===== src/rtl/serial_subtractor.sv =====
// serial_subtractor: bit-serial unsigned subtractor (data1 - data2), LSB first.
// One full-subtractor cell plus a borrow flop. A start/done handshake launches
// an operation and delivers the difference, final borrow and zero flag.
module serial_subtractor #(
    parameter int WIDTH = 8
) (
    input  logic             clk,
    input  logic             rst,
    input  logic             start,
    input  logic [WIDTH-1:0] data1,
    input  logic [WIDTH-1:0] data2,
    output logic             busy,
    output logic             done,
    output logic [WIDTH-1:0] result,
    output logic             borrow,
    output logic             zero
);

    localparam int CW = $clog2(WIDTH);
    localparam logic [CW-1:0] LAST_BIT = CW'(WIDTH - 1);

    typedef enum logic [1:0] {
        IDLE = 2'd0,
        RUN  = 2'd1,
        DONE = 2'd2
    } state_t;

    state_t           state_reg,  state_next;
    logic [WIDTH-1:0] a_reg,      a_next;
    logic [WIDTH-1:0] b_reg,      b_next;
    logic [WIDTH-1:0] diff_reg,   diff_next;
    logic             br_reg,     br_next;
    logic [CW-1:0]    cnt_reg,    cnt_next;
    logic [WIDTH-1:0] result_reg, result_next;
    logic             borrow_reg, borrow_next;
    logic             zero_reg,   zero_next;

    // Full-subtractor cell operating on the current LSBs and the borrow flop.
    logic             bit_a;
    logic             bit_b;
    logic             d_bit;
    logic             br_bit;
    logic [WIDTH-1:0] diff_shift;
    logic [WIDTH-1:0] a_shift;
    logic [WIDTH-1:0] b_shift;

    assign bit_a  = a_reg[0];
    assign bit_b  = b_reg[0];
    assign d_bit  = bit_a ^ bit_b ^ br_reg;
    assign br_bit = (~bit_a & bit_b) | (~(bit_a ^ bit_b) & br_reg);

    // Difference fills from the MSB end so that after WIDTH shifts bit 0 of
    // the first cycle lands in bit 0 of the result.
    assign diff_shift = {d_bit, diff_reg[WIDTH-1:1]};

    // Operand shift registers move right by one per RUN cycle, zero-filled.
    assign a_shift[WIDTH-1] = 1'b0;
    assign b_shift[WIDTH-1] = 1'b0;
    generate
        for (genvar gi = 0; gi < WIDTH - 1; gi++) begin : g_shift
            assign a_shift[gi] = a_reg[gi+1];
            assign b_shift[gi] = b_reg[gi+1];
        end
    endgenerate

    // Next-state and datapath update; every register holds unless told otherwise.
    always_comb begin
        state_next  = state_reg;
        a_next      = a_reg;
        b_next      = b_reg;
        diff_next   = diff_reg;
        br_next     = br_reg;
        cnt_next    = cnt_reg;
        result_next = result_reg;
        borrow_next = borrow_reg;
        zero_next   = zero_reg;

        case (state_reg)
            IDLE: begin
                if (start) begin
                    a_next     = data1;
                    b_next     = data2;
                    diff_next  = '0;
                    br_next    = 1'b0;
                    cnt_next   = '0;
                    state_next = RUN;
                end
            end
            RUN: begin
                a_next    = a_shift;
                b_next    = b_shift;
                diff_next = diff_shift;
                br_next   = br_bit;
                cnt_next  = cnt_reg + CW'(1);
                if (cnt_reg == LAST_BIT) begin
                    // Publish using the value being shifted in this cycle.
                    result_next = diff_shift;
                    borrow_next = br_bit;
                    zero_next   = (diff_shift == '0);
                    state_next  = DONE;
                end
            end
            DONE: begin
                state_next = IDLE;
            end
            default: begin
                state_next = IDLE;
            end
        endcase
    end

    // State and datapath registers with synchronous reset.
    always_ff @(posedge clk) begin
        if (rst) begin
            state_reg  <= IDLE;
            a_reg      <= '0;
            b_reg      <= '0;
            diff_reg   <= '0;
            br_reg     <= 1'b0;
            cnt_reg    <= '0;
            result_reg <= '0;
            borrow_reg <= 1'b0;
            zero_reg   <= 1'b0;
        end else begin
            state_reg  <= state_next;
            a_reg      <= a_next;
            b_reg      <= b_next;
            diff_reg   <= diff_next;
            br_reg     <= br_next;
            cnt_reg    <= cnt_next;
            result_reg <= result_next;
            borrow_reg <= borrow_next;
            zero_reg   <= zero_next;
        end
    end

    // Status decodes come straight from the state register.
    assign busy   = (state_reg != IDLE);
    assign done   = (state_reg == DONE);
    assign result = result_reg;
    assign borrow = borrow_reg;
    assign zero   = zero_reg;

endmodule

===== config.mk =====
export PLATFORM = asap7
export DESIGN_NAME = serial_subtractor
export DESIGN_NICKNAME = d
export VERILOG_FILES = /design/src/rtl/serial_subtractor.sv
export SDC_FILE = /design/constraint.sdc
export NUM_CORES = 1
export LEC_CHECK = 0
export BUFFER_PORTS_ARGS = -buffer_cell BUFx2_ASAP7_75t_R
export CORE_UTILIZATION = 55
export CORNER = TC
export DETAILED_ROUTE_END_ITERATION = 6
export PLACE_DENSITY = 0.84
export SYNTH_ARGS = -nofsm -noshare
export SYNTH_HDL_FRONTEND = slang
export SYNTH_SLANG_ARGS = --single-unit

===== constraint.sdc =====
# times in ps, capacitances in fF
create_clock -name clk -period 300 [get_ports clk]
set_clock_uncertainty 10 [all_clocks]
set_input_delay 15 -clock clk [delete_from_list [all_inputs] [get_ports clk]]
set_output_delay 15 -clock clk [all_outputs]
set_load 1 [all_outputs]

==> impl_results.md, run 1 <==
- Status: complete, no violations
- Largest area contributor in the netlist: DFFHQNx1
- CTS Root Cell: BUFx2
- Post-DP HPWL: roughly 310 um
- # setup viols final: 0
- # rows: 25
- Total wire length: 450 um
- Startpoint types: register
- Vias/cell: 6.23
- Port Buffers: 30
- Sequential share of the synthesized area: 0.429
- Die width: around 8.9 um
- CTS max path bufs: 2
- Static leakage: 28.5 nW
- CTS H-tree depth: 2
- Share of cells above drive strength 1: 0.510
- Sequential cell area: ~11 sq um
- #FFs+latches synth: 39
- Max-Cap Viols: 0
- Req. time, crit path: 342 ps
- HP Class: in -> reg
- Post-CTS resize count: 0
- Slowest-stage cell, CP: DFFHQNx1
- Routed len/inst: ~1.5 um
- Top-level I/O count: 31
- Min cycle time layout: 277 ps
- DP Area: 29.0 sq um
- Gr ovfl total: 0
- F_max: 3610 MHz
- Crit Path Class: reg -> reg
- Fin area: 33.1 sq um
- Synthesis-to-layout area growth: 24.8%
- Synth warnings: 1
- Slew HR: 0.576
- CP cell instances: OA21x2 > BUFx3 > OA21x2 > AOI221x1 > BUFx2
- CP Max Fanout: 13
- RSZ-0062 raised after global routing: no
- Yosys cell types: 26
- Peak per-stage delay on the critical path: between 90 and 100 ps
- Synth Cell Area: 26.5 sq um
- Final Hold Viols: 0
- Antenna-violating nets left: 0
- CP top delay family: compound AO/OA/AOI/OAI gates
- Post-synth top area share: 0.429
- Most used cell, CP: OA21x2
- Maximum number of pins on one net before global-route repair: 34
- Largest cells by area after synthesis: DFFHQNx1 43%, AOI221x1 9.2%, NAND2x1 7.6%, OA21x2 6.5%, AND2x2 4.6%
- Die Y: 8.94 um
- Power Density: 9880 nW/um^2
- TNS Setup: 0 ps
- Die Area: between 70 and 80 sq um
- Critical path buffer and inverter count: 2
- Clk Latency, worst-skew pair: between 50 and 60 ps
- Worst Setup End Kind: register
- Hold Slack: between 2 and 2.5 ps
- Setup bufs post-CTS: 0
- Starting Density: 0.568
- Sink Count: 39
- First-pass GRT wire length: 777 um
- TritonCTS clock tree: built
- Period utilisation layout: 0.923
- Final Net Count: 272
- DRT Pass-1 Iters: 4
- GRT Util Overall: 0.0758
- Worst Tran Pin Value: around 140 ps
- Vias in the first global route: 1936
- Final Slew Violations: 0
- Cts bufs inserted: 5
- VDD IR max: 2.72 mV
- Syn Nets: 202
- Initial drt markers: 73
- Fillers: 201
- Std-Cell Core Area: 46.7 sq um
- WP data arrival: 319 ps
- Residual DRC: 0
- Syn_area_per_cell: around 0.15 sq um
- Clock Pin Slew Worst Setup and Hold Paths: between 30 and 40 ps
- Syn Inst Count: 182
- Vias: ~1900
- Area of the multi-input gates: 12.4 sq um
- Diode count: 0
- RePlAce Congestion: 0.486
what timing repair did:
action                                  4_1_cts  5_1_grt
hold buffers                                 42        0
endpoints found under the setup margin        0        0
endpoints found under the hold margin        17        0
worst register-to-register path, delay by kind of cell (launching register included):
family                 cells  stage delay, ps
AO/OA/AOI/OAI              3             100
buffers and inverters      2              71
flip-flops                 1              94
per-stage QoR:
| stage | worst slack, ps | utilization | cells | total power [W] |
|---|---|---|---|---|
| global route | 17.6 | 0.709 | 303 | 0.000334 |
| global placement | 42.9 | 0.622 | 253 | 0.000213 |
| floorplan | 48.9 | - | 182 | 0.000209 |
| detailed placement | 38.2 | 0.622 | 253 | 0.000214 |
| finish | 23.0 | 0.709 | 303 | 0.000327 |
| CTS | 28.8 | 0.709 | 303 | 0.000326 |
Yosys cell counts:
library cell / n
AO21x1: 1
AND4x1: 3
INVx5: 1
NOR2x1: 2
AOI221x1: 12
AOI21x1: 2
BUFx2: 6
OAI22x1: 8
AO32x1: 1
OA21x2: 17
AND2x2: 14
AND3x1: 2
NAND2x1: 23
DFFHQNx1: 39
BUFx3: 4
INVx1: 18
INVx3: 1
BUFx12f: 2
NOR3x1: 1
OR3x1: 6
AO22x1: 2
OAI21x1: 2
AOI211x1: 1
BUFx6f: 3
FAx1: 1
OA211x2: 10
kinds of logic (layout without fill, tap and decap cells):
logic type	count (synthesis)	after routing	synth area share
adder cells (fa/ha/maj)	1	1	0.00771
buffers and inverters	35	106	0.102
AND/OR/NAND/NOR	51	51	0.173
AO/OA/AOI/OAI	56	56	0.288
flip-flops	39	39	0.429
placed cells by master, fill, tap and decap left out, types with 2 or more instances in the layout:
cell type  count
OA211x2       10
BUFx10         3
AND3x1         2
AND2x2        14
NOR2x1         2
AOI221x1      12
OAI22x1        8
DFFHQNx1      39
INVx1         18
NAND2x1       23
OR3x1          6
BUFx3          4
OA21x2        17
OAI21x1        2
AOI21x1        2
BUFx6f         2
BUFx2         77
AO22x1         2
AND4x1         3
path summary, 6_finish.rpt:
check / slack [ps] / depth (start not counted) / to / startpoint
hold / removal: 2 / 4 / b_reg[7]$_SDFFE_PP0P_ / data2[7]
setup reg to reg: 23 / 5 / a_reg[0]$_SDFFE_PP0P_ / state_reg[1]$_SDFFE_PP0P_
setup / recovery: 23 / 5 / a_reg[0]$_SDFFE_PP0P_ / state_reg[1]$_SDFFE_PP0P_
hold reg to reg: 42 / 1 / cnt_reg[2]$_SDFFE_PP0P_ / cnt_reg[2]$_SDFFE_PP0P_
per-layer routing:
| metal | global-route usage | wire length (um) |
|---|---|---|
| M2 | 0.141 | 155 |
| M3 | 0.174 | 243 |
| M4 | 0.0294 | 39 |
| M5 | 0.0209 | 13 |
| M6 | 0 | 0 |
| M7 | 0 | 0 |
power breakdown:
group	total (W)	internal (W)	switching (W)
combinational	0.0000523	0.0000268	0.0000255
sequential	0.000165	0.000160	0.00000508
clock	0.000109	0.0000587	0.0000503
total	0.000327	0.000246	0.0000808
layout make-up:
cell class	instances	share of cell area
repair buffers	78	0.178
inverters	20	0.0291
multi-input cells	108	0.375
clock buffers	8	0.0295
well taps	50	0.0441
flip-flops and latches	39	0.344
Note: power is estimated with default switching activity, not from simulation.
==> run 2: changes to the inputs <==
--- a/config.mk
+++ b/config.mk
@@ -6,10 +6,10 @@
 export NUM_CORES = 1
 export LEC_CHECK = 0
 export BUFFER_PORTS_ARGS = -buffer_cell BUFx2_ASAP7_75t_R
-export CORE_UTILIZATION = 55
+export CORE_UTILIZATION = 51
 export CORNER = TC
 export DETAILED_ROUTE_END_ITERATION = 6
-export PLACE_DENSITY = 0.84
+export PLACE_DENSITY = 0.82
 export SYNTH_ARGS = -nofsm -noshare
 export SYNTH_HDL_FRONTEND = slang
 export SYNTH_SLANG_ARGS = --single-unit
==> constraint.sdc (replaced) <==
# times in ps, capacitances in fF
create_clock -name clk -period 220 [get_ports clk]
set_clock_uncertainty 10 [all_clocks]
set_input_delay 11 -clock clk [delete_from_list [all_inputs] [get_ports clk]]
set_output_delay 11 -clock clk [all_outputs]
set_load 1 [all_outputs]
==> impl_results.md, run 2 (same netlist as run 1, synthesis figures left out) <==
- Min-Delay Path Depth: 4
- Layout Cells excl Fill: 323
- Initial drt markers: between 50 and 60
- Post-DP HPWL: 307 um
- Min cycle time layout: 249 ps
- HP Class: in -> reg
- Failing checks: setup timing
- Power Density: 12100 nW/um^2
- Cts bufs inserted: 5
- CTS Root Cell: BUFx2
- Most frequent cells in the layout: 68 x BUFx2, 39 x DFFHQNx1, 23 x BUFx3
- Antenna-violating nets left: 0
- Hold Slack: 2.48 ps
- Worst Tran Pin Value: 87.8 ps
- Residual DRC: 0
- Die Area: 84.8 sq um
- Startpoint types: register
- Die Y: approximately 9 um
- Vias in the first global route: 1893
- First-pass GRT wire length: 784 um
- Fin area: about 35 sq um
- Gr ovfl total: 0
- CTS H-tree depth: 2
- # rows: 26
- Top-level I/O count: 31
- Clock Pin Slew Worst Setup and Hold Paths: 36 ps
- GRT Util Overall: 0.0711
- Reg2reg path depth: 6
- Maximum number of pins on one net before global-route repair: 17
- Final Slew Violations: 0
- Total wire length: 484 um
- WP data arrival: around 280 ps
- RePlAce Congestion: 0.483
- DR WL M4: 35 um
- Vias/cell: about 6
- Worst setup slack after layout: -29.0 ps
- M3 WL: 243 um
- Static leakage: 33.0 nW
- Crit Path Class: reg -> reg
- Diode count: 0
- Synthesis-to-layout area growth: 33.4%
- Req. time, crit path: 253 ps
- CP Max Fanout: 2
- Slew HR: 0.725
- Sink Count: 39
- Max-Cap Viols: 0
- Die width: 9.21 um
- DP Area: just over 30 sq um
- Final Hold Viols: 0
- RSZ-0062 raised after global routing: yes
- Routed len/inst: 1.50 um
- Cells after DPL: 271
- Dpl ws: -33.3 ps
- DRT Pass-1 Iters: 3
- Most common cell after layout, fill and taps aside: BUFx2
- Final Util: 0.706
- VDD IR max: ~3 mV
- Clk Latency, worst-skew pair: ~54 ps
- Wl on M2: 182 um
- Share of cells above drive strength 1: 0.554
- Std-Cell Core Area: 50.0 sq um
- Vias: 1955
- Period utilisation layout: 1.13
- CTS max path bufs: 2
- Port Buffers: 30
- Status: complete, but fails checks
- Final Net Count: 290
- F_max: 4020 MHz
- Worst Setup End Kind: register
- TritonCTS clock tree: built
- # setup viols final: 21
- Starting Density: 0.529
-- run 2: cell count changes in the layout (fill, tap and decap cells not counted), moves of 2 or more --
cell,delta
BUFx3,+19
BUFx10,-2
BUFx2,-9
BUFx6f,+8
-- run 2: path summary, 6_finish.rpt --
kind                      endpoint             startpoint  slack [ps]
max              zero$_SDFFE_PP0P_    br_reg$_SDFFE_PP0P_         -29
min          a_reg[1]$_SDFFE_PP0P_                  start           2
max reg2reg      zero$_SDFFE_PP0P_    br_reg$_SDFFE_PP0P_         -29
min reg2reg  a_reg[2]$_SDFFE_PP0P_  a_reg[2]$_SDFFE_PP0P_          47
-- run 2: per-stage QoR --
step	TNS [ps]	total power [W]
after floorplan	-31.1	0.000285
after global placement	-29.3	0.000298
after detailed placement	-52.5	0.000299
after CTS	-77.3	0.000424
after global routing	-220	0.000437
final	-66.2	0.000427
-- run 2: power breakdown --
| part | switching, W | internal (W) | leakage (nW) |
|---|---|---|---|
| clock | 0.0000696 | 0.0000522 | 0.861 |
| sequential | 0.00000632 | 0.000219 | 8.67 |
| combinational | 0.0000369 | 0.0000429 | 23.4 |
| total | 0.000113 | 0.000314 | 33.0 |
-- run 2: cell type report --
cell class / count / area (sq um)
clock buffers: 7 / 0.685
clock inverters: 1 / 0.0729
fillers: 217 / 14.7
inverters: 20 / 0.977
multi-input cells: 108 / 12.7
flip-flops and latches: 39 / 11.4
well taps: 52 / 1.52
repair buffers: 96 / 8.06
-- run 2: timing repair --
| item | CTS | global route |
|---|---|---|
| hold buffers | 34 | 0 |
| resized for setup | 9 | 5 |
| gates cloned | 1 | 1 |
| setup endpoints to repair | 12 | 30 |
| pin swaps | 6 | 8 |
| setup buffers | 4 | 4 |
| hold endpoints to repair | 18 | 0 |
-- run 2: worst max-delay path, cell delays in order (launching register included) --
cell	delay, ps
DFFHQNx1	64
INVx2	13
FAx1	58
INVx1	17
AND4x1	31
AND3x1	25
OA21x2	20
-- run 2: metal layers --
layer	part of all wire	up-vias	global-route usage
M2	0.38	1032	0.142
M1	-	801	-
M5	0.045	0	0.0338
M7	0	-	0
M3	0.50	96	0.143
M4	0.072	26	0.0276
M6	0	0	0
